<file path="src/rtl/control_state_output.sv">
// State register and control-signal decoder for the multi-cycle CPU control unit.
// Also keeps a sticky halt flag and a count of retired instructions (PCWre pulses).
module control_state_output #(
  parameter int unsigned CNT_W = 32
) (
  input  logic             CLK,
  input  logic             Reset,
  input  logic [2:0]       n_state,
  input  logic [5:0]       Opcode,
  input  logic             zero,
  input  logic             sign,
  output logic [2:0]       cur_state,
  output logic             PCWre,
  output logic             IRWre,
  output logic             InsMemRW,
  output logic             ExtSel,
  output logic [1:0]       RegDst,
  output logic             RegWre,
  output logic             WrRegDSrc,
  output logic             DBDataSrc,
  output logic             ALUSrcA,
  output logic             ALUSrcB,
  output logic [2:0]       ALUOp,
  output logic [1:0]       PCSrc,
  output logic             mRD,
  output logic             mWR,
  output logic             halted,
  output logic [CNT_W-1:0] instr_count
);

  localparam logic [2:0] ST_IF  = 3'b000;
  localparam logic [2:0] ST_ID  = 3'b001;
  localparam logic [2:0] ST_EXE = 3'b010;
  localparam logic [2:0] ST_WB  = 3'b011;
  localparam logic [2:0] ST_MEM = 3'b100;

  localparam logic [5:0] OP_ADD  = 6'b000000;
  localparam logic [5:0] OP_SUB  = 6'b000001;
  localparam logic [5:0] OP_ADDI = 6'b000010;
  localparam logic [5:0] OP_OR   = 6'b010000;
  localparam logic [5:0] OP_AND  = 6'b010001;
  localparam logic [5:0] OP_ORI  = 6'b010010;
  localparam logic [5:0] OP_SLL  = 6'b011000;
  localparam logic [5:0] OP_SLT  = 6'b100110;
  localparam logic [5:0] OP_SLTI = 6'b100111;
  localparam logic [5:0] OP_SW   = 6'b110000;
  localparam logic [5:0] OP_LW   = 6'b110001;
  localparam logic [5:0] OP_BEQ  = 6'b110100;
  localparam logic [5:0] OP_BNE  = 6'b110101;
  localparam logic [5:0] OP_BGTZ = 6'b110110;
  localparam logic [5:0] OP_J    = 6'b111000;
  localparam logic [5:0] OP_JR   = 6'b111001;
  localparam logic [5:0] OP_JAL  = 6'b111010;
  localparam logic [5:0] OP_HALT = 6'b111111;

  logic is_add, is_sub, is_addi, is_or, is_and, is_ori, is_sll, is_slt, is_slti;
  logic is_sw, is_lw, is_beq, is_bne, is_bgtz, is_j, is_jr, is_jal, is_halt;
  logic is_ralu, is_branch, legal_op, legal_st, active, taken, final_st;

  assign is_add  = (Opcode == OP_ADD);
  assign is_sub  = (Opcode == OP_SUB);
  assign is_addi = (Opcode == OP_ADDI);
  assign is_or   = (Opcode == OP_OR);
  assign is_and  = (Opcode == OP_AND);
  assign is_ori  = (Opcode == OP_ORI);
  assign is_sll  = (Opcode == OP_SLL);
  assign is_slt  = (Opcode == OP_SLT);
  assign is_slti = (Opcode == OP_SLTI);
  assign is_sw   = (Opcode == OP_SW);
  assign is_lw   = (Opcode == OP_LW);
  assign is_beq  = (Opcode == OP_BEQ);
  assign is_bne  = (Opcode == OP_BNE);
  assign is_bgtz = (Opcode == OP_BGTZ);
  assign is_j    = (Opcode == OP_J);
  assign is_jr   = (Opcode == OP_JR);
  assign is_jal  = (Opcode == OP_JAL);
  assign is_halt = (Opcode == OP_HALT);

  assign is_ralu   = is_add | is_sub | is_or | is_and | is_sll | is_slt;
  assign is_branch = is_beq | is_bne | is_bgtz;
  assign legal_op  = is_ralu | is_addi | is_ori | is_slti | is_sw | is_lw | is_branch |
                     is_j | is_jr | is_jal | is_halt;
  assign legal_st  = (cur_state <= ST_MEM);
  assign active    = legal_op & legal_st;
  assign taken     = (is_beq & zero) | (is_bne & ~zero) | (is_bgtz & ~zero & ~sign);

  // Last state of each instruction class; PC is written there.
  always_comb begin
    final_st = (cur_state == ST_WB);
    if (is_j | is_jr)   final_st = (cur_state == ST_ID);
    else if (is_branch) final_st = (cur_state == ST_EXE);
    else if (is_sw)     final_st = (cur_state == ST_MEM);
  end

  assign InsMemRW = 1'b1;

  always_comb begin
    PCWre     = 1'b0;
    IRWre     = 1'b0;
    ExtSel    = 1'b0;
    RegDst    = 2'b00;
    RegWre    = 1'b0;
    WrRegDSrc = 1'b0;
    DBDataSrc = 1'b0;
    ALUSrcA   = 1'b0;
    ALUSrcB   = 1'b0;
    ALUOp     = 3'b000;
    PCSrc     = 2'b00;
    mRD       = 1'b0;
    mWR       = 1'b0;
    if (active) begin
      // Write enables are gated by Reset so a mid-instruction reset cannot commit anything.
      PCWre     = Reset & ~halted & ~is_halt & final_st;
      IRWre     = Reset & ~halted & (cur_state == ST_IF);
      RegWre    = Reset & (cur_state == ST_WB) &
                  (is_ralu | is_addi | is_ori | is_slti | is_lw | is_jal);
      mRD       = Reset & (cur_state == ST_MEM) & is_lw;
      mWR       = Reset & (cur_state == ST_MEM) & is_sw;
      ExtSel    = ~is_ori;
      ALUSrcA   = is_sll;
      ALUSrcB   = is_addi | is_ori | is_slti | is_lw | is_sw;
      WrRegDSrc = ~is_jal;
      DBDataSrc = is_lw;
      if (is_ralu)     RegDst = 2'b01;
      else if (is_jal) RegDst = 2'b10;
      if (is_sub | is_branch)   ALUOp = 3'b001;
      else if (is_sll)          ALUOp = 3'b010;
      else if (is_or | is_ori)  ALUOp = 3'b011;
      else if (is_and)          ALUOp = 3'b100;
      else if (is_slt | is_slti) ALUOp = 3'b101;
      if (is_j | is_jal)                      PCSrc = 2'b11;
      else if (is_jr)                         PCSrc = 2'b10;
      else if (taken && cur_state == ST_EXE)  PCSrc = 2'b01;
    end
  end

  always_ff @(posedge CLK or negedge Reset) begin
    if (!Reset) begin
      cur_state   <= ST_IF;
      halted      <= 1'b0;
      instr_count <= '0;
    end else begin
      cur_state <= n_state;
      if (cur_state == ST_ID && is_halt) halted <= 1'b1;
      if (PCWre) instr_count <= instr_count + CNT_W'(1);
    end
  end

endmodule

</file>
<file path="config.mk">
export PLATFORM = ihp-sg13g2
export DESIGN_NAME = control_state_output
export DESIGN_NICKNAME = d
export VERILOG_FILES = /design/src/rtl/control_state_output.sv
export SDC_FILE = /design/constraint.sdc
export NUM_CORES = 1
export LEC_CHECK = 0
export ABC_AREA = 0
export BUFFER_PORTS_ARGS = -buffer_cell sg13g2_buf_4
export CORE_MARGIN = 30
export CORE_UTILIZATION = 44
export CTS_CLUSTER_DIAMETER = 200
export DETAILED_ROUTE_END_ITERATION = 10
export GPL_ROUTABILITY_DRIVEN = 0
export PLACE_DENSITY = 0.71
export SLEW_MARGIN = 20
export SYNTH_ARGS = -nofsm -noshare
export SYNTH_HDL_FRONTEND = slang
export SYNTH_SLANG_ARGS = --single-unit
</file>
<file path="constraint.sdc">
create_clock -name CLK -period 1.2 [get_ports CLK]
set_clock_uncertainty 0.05 [all_clocks]
set_input_delay 0.18 -clock CLK [delete_from_list [all_inputs] [get_ports CLK]]
set_output_delay 0.18 -clock CLK [all_outputs]
set_load 0.1 [all_outputs]
</file>
# --- After elaboration in Yosys (flattened, before gate mapping) ---
# Index checks and enable logic that the tools add are counted.
totals:
  register_bits: 36
  in_bits: 13
  out_inout_bits: 54
  wordCells: 106
classes:
  addsub: 1
  order_cmp: 1
  eq_ne: 21
  mux: 26
  bitwise_logic: 50
  reduce_logical: 4
ops:
  columns: ["operator", "n"]
  rows:
  - ["6-bit equality test (second input constant)", 11]
  - ["32-bit by 1-bit adder with 32-bit output (second input constant)", 1]
  - ["1-bit OR", 30]
  - ["6-bit by 5-bit equality test with 1-bit output (second input constant)", 4]
  - ["3-bit 2-to-1 mux", 6]
  - ["1-bit bitwise AND", 14]
  - ["1-bit 2-to-1 mux", 14]
  - ["2-bit 2-to-1 mux", 6]
  - ["3-bit by 2-bit equality test with 1-bit output (second input constant)", 2]
  - ["6-bit by 1-bit equality test with 1-bit output (second input constant)", 1]
  - ["6-bit by 2-bit equality test with 1-bit output (second input constant)", 1]
  - ["6-bit logical NOT", 1]
  - ["1-bit inverter", 6]
  - ["3-bit by 1-bit equality test with 1-bit output (second input constant)", 1]
  - ["3-bit equality test (second input constant)", 1]
  - ["3-bit less-or-equal comparator (second input constant)", 1]
  - ["3-bit logical NOT", 1]
  - ["1-bit logical AND", 2]

# --- Longest topological paths before layout ---
# Gate-level depths: netlist of run 1.
depth:
  word_depth: 18
  mapped_depth: 9

# --- Worst setup path after synthesis of run 1 ---
# Ideal clock, no wire load.
synth_path:
  path_kind: "register -> register"
  start: "reg cur_state[1]"
  end: "reg instr_count[0]"
  arrival_time_ns: 2.447
  path_slack_ns: -1.467
  stages_incl_launch_ff: 9
  path_buffers: 2
  cell_sequence: "dfrbpq_1 -> nor2b_1 -> and4_1 -> a21o_1 -> a221oi_1 -> buf_2 -> buf_4 -> nor3_1 -> xnor2_1"
synth_via:
  elab_chain_len: 6
  elab_cells_between_ends: 11
  classes_between: "order compare: 1; eq/ne: 4; mux: 4; bitwise: 2"
synth_rtl:
  columns: ["item", "line_no", "source"]
  rows:
  - ["from (decl)", "12", "output logic [2:0] cur_state,"]
  - ["from (signal assigned)", "143", "cur_state <= n_state;"]
  - ["3-bit by 2-bit equality test with 1-bit output or 3-bit equality test (tied branches)", "89, 92", null]
  - ["1-bit 2-to-1 mux", "92", "else if (is_sw) final_st = (cur_state == ST_MEM);"]
  - ["1-bit 2-to-1 mux", "91", "else if (is_branch) final_st = (cur_state == ST_EXE);"]
  - ["1-bit 2-to-1 mux", "90", "if (is_j | is_jr) final_st = (cur_state == ST_ID);"]
  - ["1-bit bitwise AND", "113", "PCWre = Reset & ~halted & ~is_halt & final_st;"]
  - ["1-bit 2-to-1 mux (*)", "111", "if (active) begin"]
  - ["via PCWre", "13", "output logic PCWre,"]
  - ["to (signal assigned)", "145", "if (PCWre) instr_count <= instr_count + CNT_W'(1);"]
  - ["to (decl)", "28", "output logic [CNT_W-1:0] instr_count"]
# The timed path passes the listed nets; every way through them passes the cells marked *.
# A chain may end at the register's enable or synchronous reset.

# --- Worst setup path in the final report of run 1 ---
layout_path:
  start: "reg cur_state[1]"
  end: "out PCWre"
layout_via:
  elab_chain_len: 6
  elab_cells_between_ends: 11
  classes_between: "order compare: 1; eq/ne: 4; mux: 4; bitwise: 2"
layout_rtl:
  columns: ["item", "line_no"]
  rows:
  - ["3-bit by 2-bit equality test with 1-bit output or 3-bit equality test (tied branches)", "89, 92"]
  - ["1-bit 2-to-1 mux", "92"]
  - ["1-bit 2-to-1 mux", "91"]
  - ["1-bit 2-to-1 mux", "90"]
  - ["1-bit bitwise AND", "113"]
  - ["1-bit 2-to-1 mux (*)", "111"]
  - ["to (decl)", "13"]
# Mark *: on every way between the ends. The rest lies on a longest branch, timed or not.

==> key figures, run 1 <==
Run status
  – Status: finished, violations left
  – Failing checks: setup timing

Synthesis
  – Mux cell area share after synthesis: 0%
  – Post-synthesis cell type count: 31
  – Post-synthesis compound-gate area fraction: 6.76%
  – Mapped cell area: 4270 sq um
  – Simple-gate share of the synthesized area: 32.5%
  – Post-synthesis register bit count: 36
  – Synth Instances: ~280
  – Mean Syn Cell Area: 15.2 sq um
  – Register area share after synthesis: 41.3%
  – Yosys synthesis warning count: 1
  – Synth Net Count: around 290
  – Xor/xnor share of the synthesized area: 11.2%
  – Top cells by area, synth: dfrbpq_1 (41%), xor2_1 (8.5%), nor4_1 (6.9%)
  – Largest family of logic cells by synthesized area: simple AND/OR/NAND/NOR gates
  – Dominant cell type by area after synthesis: dfrbpq_1
  – Yosys top cell area share: 41.3%

Finish
  – Most frequent cells in the layout: buf_1 (119), buf_4 (61), buf_8 (34)
  – Post-route cell area: between 7000 and 8000 sq um
  – Final Util: 81.3%
  – Most common cell after layout, fill and taps aside: buf_1
  – P&R area growth vs syn: 76.3%
  – Share of cells above drive strength 1: 40.8%
  – Diode count: 0
  – Fin nets: 518
  – Post-Layout Cell Count: 510

Global routing
  – Initial antenna violation count: 0
  – Total gr overflow: 0
  – Largest net degree at the start of global routing: 9
  – First-pass GRT wire length: 19.3 mm
  – Vias in the first global route: 2,883
  – All-Layer GR Usage: under 10%

Setup path
  – Worst path top cell family by delay: simple AND/OR/NAND/NOR gates
  – CP Max Fanout: 8
  – CP required: roughly 0.97 ns
  – CP max-delay cell: dfrbpq_2
  – Critical path depth in cells: 7
  – R2r worst-path depth: 10
  – CP Buf/Inv Count: 2
  – CP endpoint kind: primary output
  – CP most frequent cell: buf_8
  – Largest stage delay, worst path: about 0.19 ns
  – Worst path cell trace: nor2b_2, and4_1, a21o_1, a221oi_1, buf_8, nor3_2, buf_8
  – CP arrival: approximately 1.2 ns
  – CP startpoint kind: register
  – Setup CP Type: reg2out

Floorplanning
  – Core area: 9250 sq um
  – Chip Height: 158 um
  – Placement Rows: 25
  – Die Area: 25,100 sq um
  – Chip width: 158 um
  – Initial Util: 46.1%
  – Io pins: 67
  – Tap cell count: 0

Timing
  – Final Critical Period: ~1.4 ns
  – RSZ-0062 raised after global routing: true
  – Setup TNS: -7.02 ns
  – Slew Viols, Final: 0
  – Max-fanout violation count: 0
  – Max frequency: roughly 690 MHz
  – Final worst-path cycle share: 121%
  – Max_slew headroom: between 90% and 100%
  – Worst setup margin: -0.247 ns
  – Final hold viol count: 0
  – Worst Max-Slew Pin Slew: 0.234 ns
  – Setup violators final: 47

Power and ir drop
  – Final Total Pwr: 3.08 mW
  – VDD IR-drop max: 0.00309 V
  – Lkg Pwr: about 180 nW
  – Sw Share: 25.7%
  – Internal power: 2.29 mW
  – Logic pwr share: between 20% and 30%
  – Psw: 790 uW
  – Reg power frac: a little over half
  – PwrDens: 409 nW/um^2
  – Clock power share: 19.5%

Route
  – DR top layer: Metal4
  – DR WL/cell: roughly 25 um
  – Metal2 WL: 6.87 mm
  – Drt drc: 0
  – Vias/cell: 5.52
  – Iteration-0 DRC Markers: 215
  – Antenna viol nets, final: 0
  – Metal3 WL: between 5 and 6 mm
  – WL final: around 13 mm
  – DR pass1 iterations: 4
  – Wire length on Metal4: 583 um
  – Vias: ~2,800

Min path
  – Hold Path Depth: 1
  – Hold Crit Class: reg2reg

Placed design
  – Number of buffers inserted by port buffering: between 60 and 70
  – Dpl cells: 461
  – DP HPWL: approximately 9.4 mm
  – DP Area: 6430 sq um

Flow run
  – Max-cap violations: 0

Clocking
  – Worst skew pair latency: about 0.23 ns
  – Max clock buf depth: 2
  – Root Buffer: buf_4
  – Clk slew on worst S/H paths: 0.04 ns
  – CTS buffer count: 9
  – Htree depth: 3
  – # clock sinks: 36
  – Clock tree from TritonCTS: done
## power groups by stage
stage / logic (mW) / registers [mW] / clock network, mW
global placement: 0.667 / 1.70 / 0
global route: 0.846 / 1.68 / 0.658
floorplan: 0.285 / 1.90 / 0
detailed placement: 0.676 / 1.70 / 0
finish: 0.797 / 1.68 / 0.601
CTS: 0.775 / 1.68 / 0.615
## cell type report
class | instances | area, sq um
clock buffer | 12 | 152
clock inverter | 4 | 21.8
fill | 354 | 1730
inverter | 20 | 111
multi-input combinational | 205 | 2590
sequential | 36 | 1800
tie | 1 | 7.26
timing repair buffer | 232 | 2840
## synthesized netlist by cell type
master    number
tiehi          1
nand3_1       23
a22oi_1        2
nand2_1       16
or4_2          1
xor2_1        25
dfrbpq_1      36
a21oi_2        1
or3_1          1
nand2b_1       9
a221oi_1       2
or2_1          2
and2_1         5
nor2b_1        9
buf_8          2
nor4_1        27
nand4_1        9
nor2_1        20
and4_2         1
buf_1          3
a21o_1         4
nor4_2         3
a21oi_1        7
nor3_1        13
and4_1         4
or2_2          1
buf_4          7
xnor2_1        8
o21ai_1       12
inv_1         20
buf_2          7
## metrics by stage
step | hold WS [ns] | setup slack [ns]
finish | 0.261 | -0.247
global route | 0.273 | -0.359
CTS | 0.259 | -0.271
detailed placement | 0.222 | -0.317
global placement | 0.222 | -0.250
floorplan | 0.162 | -0.721
## what timing repair did
action,CTS,global route
setup buffers,25,11
setup endpoints to repair,49,49
hold buffers,3,0
pin swaps,51,26
resized for setup,71,12
endpoints found under the hold margin,3,0
## final timing paths
check                                       startpoint                     endpoint  slack [ns]
min in group asynchronous                        Reset  instr_count[19]$_DFFE_PN0P_        0.33
hold reg to reg            instr_count[30]$_DFFE_PN0P_  instr_count[30]$_DFFE_PN0P_        0.26
setup reg to reg                cur_state[0]$_DFF_PN0_   instr_count[1]$_DFFE_PN0P_       -0.22
max in group asynchronous                        Reset   instr_count[0]$_DFFE_PN0P_        0.21
hold / removal             instr_count[30]$_DFFE_PN0P_  instr_count[30]$_DFFE_PN0P_        0.26
setup / recovery                cur_state[1]$_DFF_PN0_                        PCWre       -0.25
## layer usage
layer,vias to the layer above,track usage [%]
Metal1,1465,-
Metal2,1271,17.0
Metal3,78,9.83
Metal4,0,0.438
Metal5,-,0
## logic make-up (layout without fill, tap and decap cells)
family / count (synthesis) / in the layout
AOI/OAI and AO/OA: 28 / 28
buffers and inverters: 39 / 268
and+or+nand+nor: 144 / 144
DFF: 36 / 36
other: 1 / 1
xor gates and xnor gates: 33 / 33
## worst register-to-register path: stages (launching register included)
cell	delay (ns)
dfrbpq_2	0.19
buf_1	0.07
o21ai_1	0.15
inv_1	0.06
a21o_2	0.15
buf_2	0.09
buf_1	0.08
buf_8	0.08
buf_8	0.08
nor4_2	0.15
xor2_1	0.15
## sequential cells by signal, summed over array words and instances (netlist names)
register / cells
cur_state: 3
halted: 1
instr_count: 32
No activity file was read; power rests on OpenSTA's default activity.
==> run 2: changes to the inputs <==
Settings changed: CORE_UTILIZATION 44 to 49, PLACE_DENSITY 0.71 to 0.78.
==> run 2 against run 1 <==
Effect of this change:
- largest power group unchanged
- first-iteration DRC count up 60%
- the run still ends with setup timing unresolved
- sequential share of layout area grew 0.070 points
- worst hold slack worse by 0.023 ns
- highest routed layer unchanged
- combinational power is 6.0% higher
- routed wire length rose by 25%
==> key figures, run 2 (synthesis results as in run 1) <==
Finish
  – Diode count: 0 (unchanged)
  – Fin nets: 506 (-2.3%)
  – Most frequent cells in the layout: buf_1 (104), buf_4 (64), nor4_2 (29), buf_8 (29), xor2_1 (25)
  – Max FFs per register: 32 (unchanged)
  – Biggest regs: instr_count: 32 flops, cur_state: 3 flops, halted: 1 flops
  – Top reg by flops: instr_count
  – Share of cells above drive strength 1: 43.1% (+2.3 points)
  – Layout fillers: 220 (-38%)
  – Most common cell after layout, fill and taps aside: buf_1
  – P&R area growth vs syn: 75.8%
  – Final Util: 89.2% (+8.0 points)
  – Post-Layout Cell Count: 497 (-2.5%)

Global routing
  – All-Layer GR Usage: 7.14% (+0.55 points)
  – Total gr overflow: 0 (unchanged)
  – Vias in the first global route: 2,815 (-2.4%)
  – Largest net degree at the start of global routing: 9 (unchanged)
  – First-pass GRT wire length: 19.2 mm (-0.34%)
  – Initial antenna violation count: 0 (unchanged)

Clocking
  – Clk slew on worst S/H paths: 0.04 ns (about the same)
  – CTS buffer count: 9 (unchanged)
  – Worst skew pair latency: 0.23 ns (about the same)
  – Root Buffer: buf_4
  – # clock sinks: 36 (unchanged)
  – Max clock buf depth: 2 (unchanged)
  – Clock tree from TritonCTS: done
  – Htree depth: 3 (unchanged)

Setup path
  – CP arrival: 1.32 ns (+0.10 ns)
  – CP required: 0.97 ns (about the same)
  – CP Max Fanout: 4 (-4)
  – CP endpoint kind: primary output
  – CP startpoint kind: register
  – Setup CP Type: reg2out

Route
  – Iteration-0 DRC Markers: 344 (+60%)
  – Vias/cell: 6.46 (+17%)
  – Drt drc: 0 (unchanged)
  – Vias: 3,210 (+14%)
  – Antenna viol nets, final: 0 (unchanged)
  – DR pass1 iterations: 5 (+1)
  – WL final: 15.6 mm (+25%)
  – DR WL/cell: 31.4 um (+28%)

Timing
  – Max frequency: 646 MHz (-6.6%)
  – Slew Viols, Final: 0 (unchanged)
  – RSZ-0062 raised after global routing: true
  – Max-fanout violation count: 0 (unchanged)
  – Setup violators final: 49 (+4.3%)
  – Final Critical Period: 1.55 ns (+0.102 ns)
  – Final worst-path cycle share: 129% (+8.5 points)
  – Max_slew headroom: 90.2% (-0.44 points)
  – Worst Max-Slew Pin Slew: 0.245 ns (+0.0110 ns)
  – Final hold viol count: 0 (unchanged)
  – Setup TNS: -11.35 ns (-4.33 ns)
  – Worst setup margin: -0.349 ns (-0.102 ns)

Run status
  – Failing checks: setup timing
  – Status: finished, violations left

Floorplanning
  – Io pins: 67 (unchanged)
  – Tap cell count: 0 (unchanged)
  – Chip width: 153 um (-3.3%)
  – Chip Height: 153 um (-3.3%)
  – Die Area: 23,500 sq um (-6.4%)
  – Initial Util: 50.8% (+4.7 points)
  – Core area: 8400 sq um (-9.2%)
  – Placement Rows: 24 (-4.0%)

Placed design
  – Number of buffers inserted by port buffering: 65 (unchanged)
  – Dpl cells: 449 (-2.6%)
  – DP HPWL: 9.13 mm (-2.9%)

Min path
  – Hold Crit Class: reg2reg

Power and ir drop
  – PwrDens: 419 nW/um^2 (+2.3%)
  – VDD IR-drop max: 0.00643 V (+110%)
  – Lkg Pwr: 144 nW (-21%)

Flow run
  – Max-cap violations: 0 (unchanged)
## run 2: critical path, cell delays in order (launching register included)
cell and delay [ns]:
dfrbpq_2 0.21, buf_2 0.09, o21ai_1 0.12, inv_1 0.06, a21o_2 0.16, buf_1 0.09
buf_8 0.08, nor3_2 0.12, buf_8 0.15
## run 2: repair_timing
| item | 4_1_cts | 5_1_grt |
|---|---|---|
| endpoints found under the hold margin | 3 | 0 |
| setup buffers | 23 | 16 |
| pin swaps | 21 | 41 |
| gates resized for setup | 49 | 37 |
| hold buffers | 3 | 0 |
| endpoints found under the setup margin | 49 | 49 |
## run 2: layer usage
layer,global-route usage [%],wire length [um],vias to the layer above
Metal5,0,0,-
Metal4,0,1350,0
Metal3,11.1,6180,244
Metal2,18.3,8060,1525
Metal1,-,-,1441
## run 2: cell type report
cell class | instances | area (sq um) | area share (%)
multi-input cells | 205 | 2610 | 34.8
tie cells | 1 | 7.26 | 0.0968
flip-flops and latches | 36 | 1800 | 24.0
clock buffers | 11 | 145 | 1.94
repair buffers | 220 | 2810 | 37.4
inverters | 20 | 111 | 1.48
clock inverters | 4 | 21.8 | 0.290
## run 2: worst paths after layout
| check | start | to | slack [ns] | depth (start not counted) |
|---|---|---|---|---|
| min | instr_count[31]$_DFFE_PN0P_ | instr_count[31]$_DFFE_PN0P_ | 0.24 | 1 |
| max reg2reg | instr_count[2]$_DFFE_PN0P_ | instr_count[26]$_DFFE_PN0P_ | -0.32 | 7 |
| min reg2reg | instr_count[31]$_DFFE_PN0P_ | instr_count[31]$_DFFE_PN0P_ | 0.24 | 1 |
| max | cur_state[1]$_DFF_PN0_ | PCWre | -0.35 | 8 |
| min in group asynchronous | Reset | instr_count[2]$_DFFE_PN0P_ | 0.35 | 2 |
| max in group asynchronous | Reset | instr_count[14]$_DFFE_PN0P_ | 0.20 | 4 |
## run 2: power by group
part | switching (mW) | internal, mW
combinational | 0.520 | 0.324
sequential | 0.0196 | 1.67
clock | 0.308 | 0.304
total | 0.848 | 2.29
## run 2: metrics by stage
step / hold WS [ns] / instance area (sq um) / power [mW] / setup WS (ns)
2_1_floorplan: 0.162 / 4790 / 2.18 / -0.721
3_3_place_gp: 0.222 / 6370 / 2.36 / -0.310
3_5_place_dp: 0.223 / 6370 / 2.37 / -0.323
4_1_cts: 0.239 / 7160 / 3.04 / -0.303
5_1_grt: 0.262 / 7500 / 3.21 / -0.416
6_report: 0.238 / 7500 / 3.14 / -0.349
